### src/rtl/layer_frame_feeder_pkg.sv
// Shared constants, state encoding and bus slicing helper for the layer frame feeders.
package layer_frame_feeder_pkg;

    localparam int DW           = 16;
    localparam int N_IN         = 15;
    localparam int NODE_LAT_DEF = 3;
    localparam int IDX_W        = $clog2(N_IN);
    localparam int LEN_W        = $clog2(N_IN + 1);
    localparam int BUS_W        = N_IN * DW;

    typedef enum logic [1:0] {
        IDLE  = 2'd0,
        FILL  = 2'd1,
        STALL = 2'd2
    } feed_state_t;

    // LSB position of activation slice i on the parallel frame bus
    function automatic int slice_lsb(input int i);
        return i * DW;
    endfunction

endpackage

### src/rtl/layer_frame_feeder_if.sv
// Activation stream in, parallel frame and result timing out.
// Stream handshake: a word transfers on a rising edge where s_valid && s_ready;
// s_valid/s_data/s_last hold until that edge, s_ready never depends on s_valid.
interface layer_frame_feeder_if;
    import layer_frame_feeder_pkg::*;

    logic             s_valid;
    logic [DW-1:0]    s_data;
    logic             s_last;
    logic             s_ready;
    logic [BUS_W-1:0] a_bus;
    logic             frame_stb;
    logic             res_valid;
    logic             err_len;
    logic             busy;

    modport master (
        output s_valid, s_data, s_last,
        input  s_ready, a_bus, frame_stb, res_valid, err_len, busy
    );

    modport slave (
        input  s_valid, s_data, s_last,
        output s_ready, a_bus, frame_stb, res_valid, err_len, busy
    );

endinterface

### src/rtl/layer_frame_feeder_frame_shadow_buf.sv
// Shadow frame storage: indexed word writes, zero-filled parallel view of a closing
// frame (including the word written this cycle) or of a frame held back for later issue.
module frame_shadow_buf
    import layer_frame_feeder_pkg::*;
(
    input  logic             clk,
    input  logic             reset,
    input  logic             wr_en,
    input  logic [IDX_W-1:0] wr_idx,
    input  logic [DW-1:0]    wr_data,
    input  logic             close,
    input  logic             use_held,
    output logic [BUS_W-1:0] frame
);

    logic [DW-1:0]    mem [N_IN];
    logic [LEN_W-1:0] held_len;

    always_ff @(posedge clk or negedge reset) begin
        if (!reset) begin
            for (int i = 0; i < N_IN; i++) begin
                mem[i] <= '0;
            end
            held_len <= '0;
        end else begin
            if (wr_en) begin
                mem[wr_idx] <= wr_data;
            end
            if (wr_en && close) begin
                held_len <= LEN_W'(wr_idx) + LEN_W'(1);
            end
        end
    end

    // Slices past the frame length read as zero; stale words beyond it are never exposed
    always_comb begin
        frame = '0;
        for (int i = 0; i < N_IN; i++) begin
            if (use_held) begin
                if (LEN_W'(i) < held_len) begin
                    frame[slice_lsb(i) +: DW] = mem[i];
                end
            end else begin
                if (LEN_W'(i) < LEN_W'(wr_idx)) begin
                    frame[slice_lsb(i) +: DW] = mem[i];
                end else if (LEN_W'(i) == LEN_W'(wr_idx)) begin
                    frame[slice_lsb(i) +: DW] = wr_data;
                end
            end
        end
    end

endmodule

### src/rtl/layer_frame_feeder.sv
// Packs the activation stream into N_IN-wide frames for the node array and flags
// the cycle in which the node outputs for each frame become valid.
module layer_frame_feeder
    import layer_frame_feeder_pkg::*;
#(
    parameter int NODE_LAT = NODE_LAT_DEF
) (
    input  logic                 clk,
    input  logic                 reset,
    layer_frame_feeder_if.slave  fb,
    output feed_state_t          dbg_state
);

    localparam int LAT_W = $clog2(NODE_LAT + 1);

    feed_state_t      state;
    logic [IDX_W-1:0] idx;
    logic [IDX_W-1:0] idx_n;
    logic [LAT_W-1:0] lat;
    logic             pending;
    logic             busy_n;
    logic             accept;
    logic             last_slot;
    logic             close;
    logic             lat_done;
    logic             pend_set;
    logic             issue_held;
    logic             issue;
    logic [BUS_W-1:0] frame;

    assign fb.s_ready = !pending;
    assign dbg_state  = state;

    assign accept     = fb.s_valid && fb.s_ready;
    assign last_slot  = (idx == IDX_W'(N_IN - 1));
    assign close      = accept && (fb.s_last || last_slot);
    assign lat_done   = (lat == LAT_W'(1));
    // A frame closing while the previous result is still more than one edge away is held
    assign pend_set   = close && fb.busy && !lat_done;
    assign issue_held = pending && lat_done;
    assign issue      = (close && !pend_set) || issue_held;

    always_comb begin
        idx_n  = idx;
        busy_n = fb.busy;
        if (close) begin
            idx_n = '0;
        end else if (accept) begin
            idx_n = idx + IDX_W'(1);
        end
        if (issue) begin
            busy_n = 1'b1;
        end else if (lat_done) begin
            busy_n = 1'b0;
        end
    end

    frame_shadow_buf u_shadow (
        .clk      (clk),
        .reset    (reset),
        .wr_en    (accept),
        .wr_idx   (idx),
        .wr_data  (fb.s_data),
        .close    (close),
        .use_held (issue_held),
        .frame    (frame)
    );

    always_ff @(posedge clk or negedge reset) begin
        if (!reset) begin
            state        <= IDLE;
            idx          <= '0;
            lat          <= '0;
            pending      <= 1'b0;
            fb.a_bus     <= '0;
            fb.frame_stb <= 1'b0;
            fb.res_valid <= 1'b0;
            fb.err_len   <= 1'b0;
            fb.busy      <= 1'b0;
        end else begin
            idx          <= idx_n;
            fb.busy      <= busy_n;
            fb.frame_stb <= issue;
            fb.res_valid <= lat_done;
            if (issue) begin
                fb.a_bus <= frame;
                lat      <= LAT_W'(NODE_LAT);
            end else if (lat != '0) begin
                lat <= lat - LAT_W'(1);
            end
            if (pend_set) begin
                pending <= 1'b1;
            end else if (issue_held) begin
                pending <= 1'b0;
            end
            // Early s_last, or a full frame without s_last, marks a length error
            if (close && (fb.s_last != last_slot)) begin
                fb.err_len <= 1'b1;
            end
            case (state)
                IDLE:    if (accept) state <= FILL;
                FILL: begin
                    if (pend_set) begin
                        state <= STALL;
                    end else if (!busy_n && idx_n == '0) begin
                        state <= IDLE;
                    end
                end
                STALL:   if (issue_held) state <= FILL;
                default: state <= IDLE;
            endcase
        end
    end

endmodule

### src/flat_wrapper.sv
// flat-port wrapper written by rule: the top's interface ports become plain ports
module layer_frame_feeder_flat import layer_frame_feeder_pkg::*;
#(
    parameter int NODE_LAT = NODE_LAT_DEF
)
  (clk, reset, dbg_state, fb_s_valid, fb_s_data, fb_s_last, fb_s_ready, fb_a_bus, fb_frame_stb, fb_res_valid, fb_err_len, fb_busy);
  layer_frame_feeder_if fb_i ();
  input  logic clk;
  input  logic reset;
  output feed_state_t dbg_state;
  input wire logic [$bits(fb_i.s_valid)-1:0] fb_s_valid;
  input wire logic [$bits(fb_i.s_data)-1:0] fb_s_data;
  input wire logic [$bits(fb_i.s_last)-1:0] fb_s_last;
  output wire logic [$bits(fb_i.s_ready)-1:0] fb_s_ready;
  output wire logic [$bits(fb_i.a_bus)-1:0] fb_a_bus;
  output wire logic [$bits(fb_i.frame_stb)-1:0] fb_frame_stb;
  output wire logic [$bits(fb_i.res_valid)-1:0] fb_res_valid;
  output wire logic [$bits(fb_i.err_len)-1:0] fb_err_len;
  output wire logic [$bits(fb_i.busy)-1:0] fb_busy;
  assign fb_i.s_valid = fb_s_valid;
  assign fb_i.s_data = fb_s_data;
  assign fb_i.s_last = fb_s_last;
  assign fb_s_ready = fb_i.s_ready;
  assign fb_a_bus = fb_i.a_bus;
  assign fb_frame_stb = fb_i.frame_stb;
  assign fb_res_valid = fb_i.res_valid;
  assign fb_err_len = fb_i.err_len;
  assign fb_busy = fb_i.busy;
  layer_frame_feeder #(.NODE_LAT(NODE_LAT)) u_core (.clk(clk), .reset(reset), .fb(fb_i), .dbg_state(dbg_state));
endmodule
### config.mk
export PLATFORM = asap7
export DESIGN_NAME = layer_frame_feeder_flat
export DESIGN_NICKNAME = d
export VERILOG_FILES = /design/src/rtl/layer_frame_feeder_pkg.sv /design/src/rtl/layer_frame_feeder_if.sv /design/src/rtl/layer_frame_feeder_frame_shadow_buf.sv /design/src/rtl/layer_frame_feeder.sv /design/src/flat_wrapper.sv
export SDC_FILE = /design/constraint.sdc
export NUM_CORES = 1
export LEC_CHECK = 0
export ABC_AREA = 0
export CAP_MARGIN = 15
export CORE_UTILIZATION = 55
export CORNER = BC
export CTS_BUF_LIST = BUFx8_ASAP7_75t_R
export CTS_CLUSTER_DIAMETER = 20
export DETAILED_ROUTE_END_ITERATION = 10
export DONT_BUFFER_PORTS = 1
export PLACE_DENSITY = 0.73
export RECOVER_POWER = 50
export SLEW_MARGIN = 20
export SYNTH_ARGS = -nofsm -noshare
export SYNTH_HDL_FRONTEND = slang
export SYNTH_SLANG_ARGS = --single-unit
### constraint.sdc
# times in ps, capacitances in fF
create_clock -name clk -period 650 [get_ports clk]
set_input_delay 97.5 -clock clk [delete_from_list [all_inputs] [get_ports clk]]
set_output_delay 97.5 -clock clk [all_outputs]
set_load 0.5 [all_outputs]
==> results list, run 1 <==
- Post-synthesis cell type count: 34
- Number of DRC markers after the initial detailed-route iteration: a little under 800
* Worst Setup End Kind: flip-flop
- In this run the tightest slew margin relative to its limit is -54.3%.
- Clock-pin transition on the worst setup and hold timing paths: about 12 ps
- Resized Gates After CTS: 0
* First-pass GRT wire length: 12900 microns
- Initial standard-cell utilization of the core: a little under three fifths
- YS warnings: 1
- For the worst-skew pair, the clock arrives at the later sink with an insertion delay of between 60 and 70 ps.
- Fill cell total of the finished layout: roughly 3.2k
- The H-tree was split into 2 levels.
* Gr busiest metal: M2
* Cell Area, Synth: 355 sq um
- Relative to the synthesized area, the layout overhead comes to 7.48%.
* Nature of the critical path startpoint: flip-flop
- After detailed routing, the number of remaining DRC violations is 0.
* Final weighted congestion in routability-driven placement: about 0.58
- The via count of the first global-routing pass is 20.7k.
- The die covers about 750 sq um.
- Leak Pwr: roughly 170 nW
* GR M2 Demand/Resource: approximately a third
- Number of sinks handled by clock tree synthesis: around 500
* Time the final worst path needs with I/O delays and setup: between 400 and 500 ps
- The top cell types in the final layout, fill and taps aside, are DFFASRHQNx1_ASAP7_75t_R (497), TIEHIx1_ASAP7_75t_R (497), INVx1_ASAP7_75t_R (375), AO21x1_ASAP7_75t_R (243), NOR2x1_ASAP7_75t_R (218).
* Worst path arrival time: 552 ps
- Number of top-level pins: between 200 and 300
- Entering global routing, the biggest net connects between 150 and 200 pins.
- Hold Violations, Final: 0
- At the worst endpoint, the required time is between 700 and 800 ps.
- In this run the tool buffered the top-level ports with 0 buffer cells.
- The flow ran to the end, but the final reports show violations.
* Total global-route track usage: a little over an eighth
- Summing all placed instances gives a cell area of approximately 370 sq um.
- Dividing the detail-routed wire length by the instance count gives 2.95 microns.
* Die width: between 20 and 30 microns
- Startpoint-to-endpoint class of the critical path: reg -> reg
- Total negative slack for setup checks: 0 ps
* Hold Slack: roughly 11 ps
- Of the cells placed in the final design, the portion with a size suffix greater than 1 is between 10% and 20%.
- Summing internal, switching and leakage power gives 5.35 mW.
- At the end of the flow, the number of nets in the layout was 2727.
- Synthesized netlist cell count: ~2.4k
- After synthesis the netlist holds a flip-flop and latch count of 497.
- Post-route cell area: 381 sq um
* Clk buf depth: 3
* IR Drop Worst-Case VDD: ~4000 uV
- Die Y: between 20 and 30 microns
* Maximum net fanout on the critical path: slightly below 70
- For this run the aggregate overflow at the end of global routing stands at 0.
* Power density over the cells: ~14000 nW/um^2
- In the finished design, the share of the clock period the worst path needs comes to between 70% and 80%.
- Setup repair after global routing missed its margin: false
- Root buf cell: BUFx8_ASAP7_75t_R
* Setup bufs post-CTS: 0
- For this block, the routed nets add up to slightly below 9000 microns of wire.
- The tightest min-delay check is of the in -> async type.
- The multi-input combinational cells in the finished layout cover a total of roughly 130 sq um.
- GR Layer Usage M4: around 4.5%
- The checks that failed: capacitance limit, slew limit.
- The pre-antenna-repair detailed-routing pass consisted of 4 iterations.
* Final setup violation count: 0
- Global routing used around 27% of the available M3 tracks.
* FMAX: around 2000 MHz
- The number of max-slew violations in the final report came to 387.
- The number of clock buffers added by TritonCTS is 55.
- 0 antenna diodes ended up in the layout.
- For this run, the register share of the synthesized area comes to between 50% and 60%.
- Reg2reg setup slack: between 150 and 200 ps
- Across the run, the number of max-cap violations was 3.
- In this run the core area contains 93 standard-cell rows.
- The detailed router placed 24.1k vias in this run.
* FF+latch area: approximately 190 sq um
- At the pin with the least slew margin, the transition time is between 400 and 500 ps.
* Final antenna-violating net count: 0
* Total core area: roughly 640 sq um
* Core utilization of the finished layout: roughly three fifths
- A synthesized cell averages 0.151 sq um.
* Clock tree from TritonCTS: done
- On the final layout, the worst clock skew is 3.83 ps.
* Via-to-Cell Ratio: just over 8
* DP Wirelength: around 5400 microns
- Hold bufs inserted after CTS: 0
final timing paths:
check	endpoint	depth (start not counted)	from
min in group clk	u_core.u_shadow.mem[37]	1	fb_s_data[5]
setup / recovery	u_core.fb.a_bus[34]	8	u_core.idx[2]
hold / removal	u_core.fb.a_bus[118]	0	reset
setup reg to reg	u_core.fb.a_bus[34]	8	u_core.idx[2]
max in group asynchronous	u_core.fb.a_bus[189]	3	reset
hold reg to reg	u_core.fb.a_bus[68]	1	u_core.fb.a_bus[68]
power by group:
part / total (mW) / internal (mW) / switching (mW) / leakage [nW]
Clock: 0.886 / 0.485 / 0.401 / 10.9
Sequential: 2.48 / 2.03 / 0.444 / 60.0
Combinational: 1.99 / 0.968 / 1.02 / 94.7
Total: 5.35 / 3.48 / 1.86 / 166
registers in the layout, summed over array words and instances, names as in the netlist:
| name | flops |
|---|---|
| u_core.pending | 1 |
| u_core.u_shadow.mem | 240 |
| u_core.idx | 4 |
| u_core.fb.frame_stb | 1 |
| u_core.fb.res_valid | 1 |
| u_core.u_shadow.held_len | 4 |
| u_core.lat | 2 |
| u_core.dbg_state | 2 |
| u_core.fb.a_bus | 240 |
| u_core.fb.busy | 1 |
| u_core.fb.err_len | 1 |
cells by family after synthesis:
kind of cell	synth area share, %
AOI/OAI and AO/OA	25.6
xor gates and xnor gates	0.0905
buffers and inverters	9.28
DFF	53.1
other	0.0123
and+or+nand+nor	11.9
synth_stat cells:
library cell	n	share of area, %
OR5x1_ASAP7_75t_R	4	0.13
BUFx4f_ASAP7_75t_R	9	0.30
OR2x2_ASAP7_75t_R	5	0.12
AND2x2_ASAP7_75t_R	28	0.69
NAND3x1_ASAP7_75t_R	3	0.14
OA211x2_ASAP7_75t_R	94	3.1
AO221x1_ASAP7_75t_R	94	3.9
BUFx6f_ASAP7_75t_R	10	0.41
BUFx2_ASAP7_75t_R	164	3.4
INVx2_ASAP7_75t_R	2	0.033
AO21x2_ASAP7_75t_R	3	0.086
TIEHIx1_ASAP7_75t_R	1	0.012
NAND2x1_ASAP7_75t_R	165	4.1
AO32x1_ASAP7_75t_R	7	0.23
DFFASRHQNx1_ASAP7_75t_R	497	53
OAI22x1_ASAP7_75t_R	18	0.74
OAI21x1_ASAP7_75t_R	4	0.13
OR3x1_ASAP7_75t_R	20	0.49
BUFx3_ASAP7_75t_R	33	0.81
AND3x1_ASAP7_75t_R	15	0.37
AO21x1_ASAP7_75t_R	243	6.0
AOI22x1_ASAP7_75t_R	32	1.3
OA22x2_ASAP7_75t_R	3	0.12
XNOR2x2_ASAP7_75t_R	2	0.090
NOR2x1_ASAP7_75t_R	218	5.4
OA31x2_ASAP7_75t_R	19	1.2
OA21x2_ASAP7_75t_R	176	5.1
AND5x1_ASAP7_75t_R	1	0.033
AOI21x1_ASAP7_75t_R	113	3.7
OA33x2_ASAP7_75t_R	1	0.041
OR4x1_ASAP7_75t_R	4	0.12
INVx1_ASAP7_75t_R	353	4.4
NAND2x2_ASAP7_75t_R	1	0.041
AND4x1_ASAP7_75t_R	11	0.32
per-stage QoR:
stage | std cells | worst slack (ps)
global route | 2976 | 140
finish | 2976 | 152
global placement | 2877 | 139
detailed placement | 2877 | 134
CTS | 2970 | 132
floorplan | 2849 | 384
layer usage:
| layer | up-vias | part of all wire, % | routed length, microns |
|---|---|---|---|
| M2 | 13500 | 32 | 2800 |
| M1 | 7993 | - | - |
| M3 | 2306 | 49 | 4260 |
| M6 | 0 | 0 | 0 |
| M7 | - | 0 | 0 |
| M5 | 0 | 3.3 | 292 |
| M4 | 296 | 16 | 1420 |
critical path, cell delays in order, from the launching register on:
cell and delay, ps:
DFFASRHQNx1_ASAP7_75t_R 88, OR2x2_ASAP7_75t_R 34, OR4x1_ASAP7_75t_R 14, BUFx3_ASAP7_75t_R 34
AO21x2_ASAP7_75t_R 83, INVx4_ASAP7_75t_R 57, BUFx16f_ASAP7_75t_R 36, OA211x2_ASAP7_75t_R 62
AOI21x1_ASAP7_75t_R 10
area by class of cell:
cell class                 instances  share of cell area [%]
clock inverter                    24                   0.287
timing repair buffer              17                   0.578
tie                              497                    5.70
multi-input combinational       1284                    35.0
sequential                       497                    49.4
tap                              233                    1.78
inverter                         355                    4.09
clock buffer                      69                    3.17
No activity file was read; power rests on OpenSTA's default activity.
==> inputs of run 2 (changes only) <==
Settings changed: ABC_AREA 0 to 1.
Clock period 650 ps to 470 ps, I/O delays scaled along.
==> run 2 against run 1 <==
  * The run still ends with capacitance limit, slew limit unresolved
  * Non-clock buffer count rose by 14
  * Maximum frequency rose by 22%
  * Power rose by 48%
  * Largest power group is now combinational cells
==> results list, run 2 <==
* Initial standard-cell utilization of the core: 55.7% (about the same)
- Most used flip-flop cell after synthesis: DFFASRHQNx1_ASAP7_75t_R
* Clock-pin transition on the worst setup and hold timing paths: 12 ps (about the same)
- The number of nets with antenna violations after detailed routing was 0 (unchanged).
- The post-synthesis cell type count came to 30 (-12%).
- Hold_sp: fb_s_valid
* Port Buf Inserts: 0 (unchanged)
- R2R cell count: 7 (-1)
- Total power: 7.90 mW (+48%)
- The power density normalized to cell area is 19100 nW/um^2 (+36%).
* Most frequent cells in the layout: DFFASRHQNx1_ASAP7_75t_R (497), TIEHIx1_ASAP7_75t_R (497), INVx1_ASAP7_75t_R (480), AO21x1_ASAP7_75t_R (425), NOR2x1_ASAP7_75t_R (408)
- Number of cell rows: 97 (+4.3%)
- The static power due to leakage was 186 nW (+12%).
- Setup repair after global routing left no endpoint under its margin.
* Number of top-level pins: 267 (unchanged)
- The peak supply drop was 6750 uV (+70%).
- The shortest period the worst path allows is 407 ps (-91.5 ps).
* Worst Setup End Kind: flip-flop
- The number of resized instances in the post-cts repair step came to 0 (unchanged).
- Cell Chain, Critical Path: BUFx2 -> AND2x2 -> AOI21x1 -> NOR2x2 -> INVx5 -> NAND2x1 -> OA21x2
- Library cell with the highest instance count after synthesis: DFFASRHQNx1_ASAP7_75t_R
- First-pass iteration count of the detailed router: 6 (+2)
- The worst stage delay on the critical path is 54 ps (-34 ps).
* Total global-route track usage: 14.0% (+0.37 points)
- Core utilization of the finished layout: 59.9% (about the same)
- Kind of path behind the tightest hold check: in -> reg
- CTS Buf Count: 56 (+1.8%)
- The height of the chip is 28.5 microns (+4.0%).
- The number of levels the H-tree was split into is 2 (unchanged).
* Worst skew pair latency: 69 ps (+2 ps)
* Number of maximum-capacitance violations: 3 (unchanged)
- The clock net sink count was 497 (unchanged).
- The critical path in this run is classified as reg -> reg.
- The share of post-route cells with drive strength above 1 was 9.07% (-6.3 points).
* Required time worst endpoint: 522 ps (-181 ps)
- The achievable clock frequency came to 2460 MHz (+22%).
- The M4 wire length was 1530 microns (+7.9%).
* Net Sw Power: 3.05 mW (+64%)
* Synthesized area per cell: 0.138 sq um (-8.2%)
- The final setup TNS is 0 ps (unchanged).
- The post-route non-filler standard cell count came to 3442 (+16%).
- Highest-delay cell along the critical path: AND2x2_ASAP7_75t_R
- Wirelength, routed: 9650 microns (+9.9%)
- The critical path starts at u_core.pending.
- Pins Over Slew Limit: 419 (+8.3%)
- The worst-margin pin slew was 553 ps (+59.2 ps).
- Of all cell types, the one taking the most synthesized area is DFFASRHQNx1_ASAP7_75t_R.
- The async set or reset register ratio after synthesis came to 100% (unchanged).
* Most instantiated cells after synthesis: DFFASRHQNx1_ASAP7_75t_R (497), INVx1_ASAP7_75t_R (468), AO21x1_ASAP7_75t_R (425)
- Area fraction of the dominant cell type after synthesis: 48.9% (-4.3 points)
- Worst path arrival time: 459 ps (-93 ps)
- Reg2reg setup slack: 63 ps (-88 ps)
* Hold Slack: 7.25 ps (-3.37 ps)
- M3 layer wire length in the routed design: 4690 microns (+10%)
- Root buf cell: BUFx8_ASAP7_75t_R
- Clk buf depth: 3 (unchanged)
- Net switching fraction of the power: 38.6% (+3.7 points)
- Cell family contributing the most delay on the critical path: simple AND/OR/NAND/NOR gates
- Post-route M2 wirelength: 3050 microns (+9.0%)
- Internal: 4.85 mW (+39%)
* Synthesized netlist cell count: 2786 (+18%)
- Post-route cell area: 414 sq um (+8.7%)
- The final setup slack of the worst path is 63.3 ps (-88.5 ps).
- The total standard cell area after synthesis is 385 sq um (+8.7%).
- Total core area: 692 sq um (+8.7%)
* Sequential-to-total area share from yosys stat: 48.9% (-4.3 points)
* First-pass GRT wire length: 14100 microns (+9.4%)
- The total count of hold-check failures in the final report came to 0 (unchanged).
- The setup skew after layout came to 5.25 ps (+1.42 ps).
- Maximum net fanout on the critical path: 85 (+25%)
- The total of flip-flops plus latches after synthesis is 497 (unchanged).
- In the final layout, the registers with the most flip-flops are u_core.fb.a_bus: 240 flops, u_core.u_shadow.mem: 240 flops.
- The portion of total power attributed to the clock network was 17.4% (+0.8 points).
* Final weighted congestion in routability-driven placement: 0.581 (+1.0%)
- The horizontal die dimension came to 28.5 microns (+4.0%).
- The total setup violations reported at the end of the flow came to 0 (unchanged).
- Antenna diode instance count: 0 (unchanged)
* YS warnings: 1 (unchanged)
- DP Wirelength: 6310 microns (+16%)
* Overall via count from detail_route: 27.2k (+13%)
* Number of DRC markers after the initial detailed-route iteration: 961 (+23%)
- The number of buffers and inverters on the critical path was 2 (-1).
- Placed cells: 3335 (+16%)
- TritonCTS built the clock tree.
- The headroom to the max-slew limit is -72.8% (-18 points).
- Final critical-path share of the clock period: 86.5% (+9.9 points)
* Failing checks: capacitance limit, slew limit
* Setup bufs post-CTS: 0 (unchanged)
- Pre-CTS setup slack: 104 ps (-29.6 ps)
- STA classifies the critical path startpoint as a flip-flop.
- Fraction of power consumed by combinational cells: 43.6% (+6.5 points)
- The per-cell routed wire length came to 2.80 microns (-4.9%).
- The maximum number of pins on one net before global-route repair came to 177 (-6.3%).
* Sequential share of power: 39.0% (-7.3 points)
- The area growth from synthesis to layout is 7.48% (about the same).
- The via count of the first global-routing pass is 23.5k (+13%).
- Synth top area cells: DFFASRHQNx1_ASAP7_75t_R (49%), AO21x1_ASAP7_75t_R (9.6%), NOR2x1_ASAP7_75t_R (9.2%), INVx1_ASAP7_75t_R (5.3%), AOI21x1_ASAP7_75t_R (4.9%)
- In this run the critical register-to-register path is launched from u_core.pending.
- The die outline area came to 811 sq um (+8.1%).
- Cell depth of the worst setup path: 7 (-1)
- The run finished, with violations left.
- The instance area after placement was 400 sq um (+8.7%).
- The via density per instance was 7.90 (-2.5%).
* Net count, final: 3174 (+16%)
* Global route overflow: 0 (unchanged)
* DR DRC count: 0 (unchanged)
* Worst hold path depth: 1
==> run 2: logic make-up (layout without fill, tap and decap cells) <==
logic type                count (synthesis)  in the layout  share of synthesized area (%)
xor gates and xnor gates                  1              1                         0.0416
and+or+nand+nor                         674            674                           15.5
DFF                                     497            497                           48.9
other                                     1            497                         0.0113
AOI/OAI and AO/OA                       919            919                           25.4
buffers and inverters                   694            611                           10.2
==> run 2: routing by layer <==
metal | global-route usage (%) | share of wire, % | vias to the layer above
M1 | - | - | 9255
M2 | 33.3 | 32 | 15200
M3 | 28.2 | 49 | 2408
M4 | 4.49 | 16 | 325
M5 | 3.27 | 3.8 | 4
M6 | 0 | 0.052 | 0
M7 | 0 | 0 | -
==> run 2: timing repair <==
action                                 4_1_cts  5_1_grt
hold buffers                                 1        1
endpoints found under the hold margin       14       26
setup endpoints to repair                    0        0
==> run 2: cell type report <==
type                       count  area, sq um
sequential                   497          188
clock buffer                  82         14.3
tie                          497         21.7
tap                          243         7.09
timing repair buffer          31         2.95
clock inverter                21         1.06
multi-input combinational   1594          158
inverter                     477         21.1
fill                        3675          277
==> run 2: path summary, 6_finish.rpt <==
kind                                            end
max                            u_core.fb.a_bus[159]
min                        u_core.u_shadow.mem[218]
max reg2reg                    u_core.fb.a_bus[159]
min reg2reg                    u_core.fb.a_bus[142]
min in group asynchronous      u_core.fb.a_bus[201]
max in group asynchronous   u_core.u_shadow.mem[14]
==> run 2: power groups by stage <==
| stage | Clock (mW) | Combinational, mW | Sequential, mW |
|---|---|---|---|
| 4_1_cts | 1.38 | 3.42 | 3.08 |
| 5_1_grt | 1.43 | 3.59 | 3.12 |
| 6_report | 1.37 | 3.44 | 3.08 |
| 2_1_floorplan | 0 | 3.14 | 3.04 |
| 3_5_place_dp | 0 | 3.40 | 3.11 |
| 3_3_place_gp | 0 | 3.35 | 3.10 |
==> inputs of run 3 (changes only) <==
Settings changed: RECOVER_POWER 50 to not set.
==> run 3 against run 2 <==
  * The run ends with slew limit unresolved
  * Power is essentially flat
  * Cell area is 0.46% higher
  * Sequential power is essentially flat
  * Via count is 0.29% lower
  * Combinational power is essentially flat
  * Register-to-register slack improved by 15 ps
  * Setup slack improved by 15 ps
  * Largest power group unchanged
  * Clock skew grew 0.055 ps
  * Clock-buffer cell count unchanged
==> results list, run 3 (synthesized netlist as in run 2, its figures left out) <==
- Total power: 7.90 mW (about the same)
- The setup skew after layout is 5.30 ps (+0.0553 ps).
* Largest stage delay on the critical path: 52 ps (-2 ps)
- Total core area: 692 sq um (unchanged)
* Reg2reg setup slack: 78 ps (+15 ps)
* Initial standard-cell utilization of the core: 55.7% (unchanged)
* Die Y: 28.5 microns (unchanged)
- Number of top-level pins: 267 (unchanged)
- CTS H-tree depth: 2 (unchanged)
- The maximum net fanout on the critical path is 85 (unchanged).
* Highest-delay cell along the critical path: INVx5_ASAP7_75t_R
- FMAX: 2550 MHz (+3.9%)
- In the layout the commonest cells are DFFASRHQNx1_ASAP7_75t_R (497), TIEHIx1_ASAP7_75t_R (497), INVx1_ASAP7_75t_R (480), AO21x1_ASAP7_75t_R (425), NOR2x1_ASAP7_75t_R (407).
- The number of max-slew violations in the final report was 37 (-91%).
- Antenna diode instance count: 0 (unchanged)
* Worst-margin pin slew: 343 ps (-210 ps)
* Worst path arrival time: 444 ps (-15 ps)
- Power density over the cells: 19000 nW/um^2 (-0.46%)
- Via-to-Cell Ratio: 7.88 (-0.29%)
- The horizontal die dimension was 28.5 microns (unchanged).
- STA classifies the critical path endpoint as a flip-flop.
* Worst skew pair latency: 69 ps (about the same)
- The net count reported at finish came to 3174 (unchanged).
* IR Drop Worst-Case VDD: 6700 uV (-0.81%)
* Final antenna-violating net count: 0 (unchanged)
- Leak Pwr: 188 nW (+1.1%)
* Number of sinks handled by clock tree synthesis: 497 (unchanged)
- The total count of hold-check failures in the final report came to 0 (unchanged).
- FF+latch area: 188 sq um (unchanged)
- The max-capacitance violation count was 0 (-3).
- Total negative slack for setup checks: 0 ps (unchanged)
- In the final layout, the registers with the most flip-flops are u_core.fb.a_bus: 240 flops, u_core.u_shadow.mem: 240 flops.
* Via count of the first global-routing pass: 23.5k (unchanged)
- The share of post-route cells with drive strength above 1 came to 9.10% (+0.031 points).
- Pin count of the biggest net entering global routing: 177 (unchanged)
- DP Wirelength: 6310 microns (unchanged)
* Post-detailed-route wirelength per cell: 2.80 microns (-0.18%)
* Kind of path behind the tightest hold check: in -> async
* Number of DRC markers after the initial detailed-route iteration: 859 (-11%)
* Fill cell total of the finished layout: 3664 (-0.30%)
- The first-pass GRT wire length came to 14100 microns (unchanged).
* Clock-pin transition on the worst setup and hold timing paths: 12 ps (about the same)
- The checks that failed: slew limit.
- The total setup violations reported at the end of the flow came to 0 (unchanged).
- The setup slack after placement is 104 ps (unchanged).
- Time the final worst path needs with I/O delays and setup: 392 ps (-15.1 ps)
- Port Buf Inserts: 0 (unchanged)
* Final weighted congestion in routability-driven placement: 0.581 (unchanged)
- Wirelength, routed: 9630 microns (-0.18%)
- Overall via count from detail_route: 27.1k (-0.29%)
- Root buf cell: BUFx8_ASAP7_75t_R
- The share of the clock period used by the worst path after layout came to 83.3% (-3.2 points).
- TritonCTS built the clock tree.
- The worst setup path is launched from a flip-flop.
- The die outline area was 811 sq um (unchanged).
* DR DRC count: 0 (unchanged)
- Tracing the worst setup path back leads to its startpoint at u_core.pending.
- In this run the critical register-to-register path is launched from u_core.pending.
- Setup repair after global routing left no endpoint under its margin.
- CTS Buf Count: 56 (unchanged)
- Area of the multi-input gates: 158 sq um (about the same)
- Total global-route track usage: 14.0% (unchanged)
* Slack of the critical path: 78.4 ps (+15.1 ps)
* Required time worst endpoint: 522 ps (about the same)
- Global route overflow: 0 (unchanged)
- Number of cell rows: 97 (unchanged)
* Startpoint-to-endpoint class of the critical path: reg -> reg
- First-pass iteration count of the detailed router: 6 (unchanged)
- Setup bufs post-CTS: 0 (unchanged)
- Area growth from synthesis to final layout: 7.97%
- Clk buf depth: 3 (unchanged)
- The flow ran to the end, but the final reports show violations.
- The headroom to the max-slew limit was -7.04% (+66 points).
- Cell Chain, Critical Path: BUFx3 -> AND2x2 -> AOI21x1 -> NOR2x2 -> INVx5 -> NAND2x1 -> OA21x2
==> run 3: routing by layer <==
metal	track usage, %	up-vias	wire length, microns
M7	0	-	0
M6	0	0	1
M5	3.27	2	367
M4	4.49	312	1550
M3	28.2	2463	4660
M2	33.3	15100	3050
M1	-	9255	-
==> run 3: layout make-up <==
class / count / share of cell area [%]
Tie cell: 497 / 5.22
Clock inverter: 21 / 0.256
Sequential cell: 497 / 45.3
Tap cell: 243 / 1.70
Timing Repair Buffer: 31 / 1.15
Inverter: 477 / 5.06
Multi-Input combinational cell: 1594 / 37.9
Clock buffer: 82 / 3.45
==> run 3: per-stage QoR <==
stage / instance area [sq um] / utilization (%) / instances / hold WS, ps
final: 416 / 60.2 / 3442 / 6.90
after floorplan: 407 / - / 3282 / 37.9
after global routing: 416 / 60.2 / 3442 / 1.80
after detailed placement: 400 / 57.8 / 3335 / 39.1
after CTS: 415 / 60.0 / 3439 / 0.263
after global placement: 400 / 57.8 / 3335 / 39.4
==> run 3: worst paths after layout <==
| check | end | cells after the start |
|---|---|---|
| worst max-delay path | u_core.fb.a_bus[150] | 7 |
| worst min-delay path | u_core.fb.a_bus[201] | 1 |
| worst max register to register | u_core.fb.a_bus[150] | 7 |
| worst min register to register | u_core.fb.a_bus[142] | 1 |
| max in group asynchronous | u_core.fb.a_bus[160] | 3 |
| min in group clk | u_core.u_shadow.mem[218] | 1 |
==> run 3: repair_timing <==
item	CTS	global route
hold buffers	1	1
endpoints found under the setup margin	0	0
resized for setup	0	0
hold endpoints to repair	14	26
==> run 3: critical path: cells and delay by family (launching register included) <==
kind | cells | cell delay, ps
and+or+nand+nor | 3 | 134
buffers and inverters | 2 | 78
AOI/OAI and AO/OA | 2 | 49
DFF | 1 | 39
==> run 3: power by group <==
part | switching (mW) | internal, mW
Combinational | 2.02 | 1.42
Clock | 0.581 | 0.793
Sequential | 0.446 | 2.63
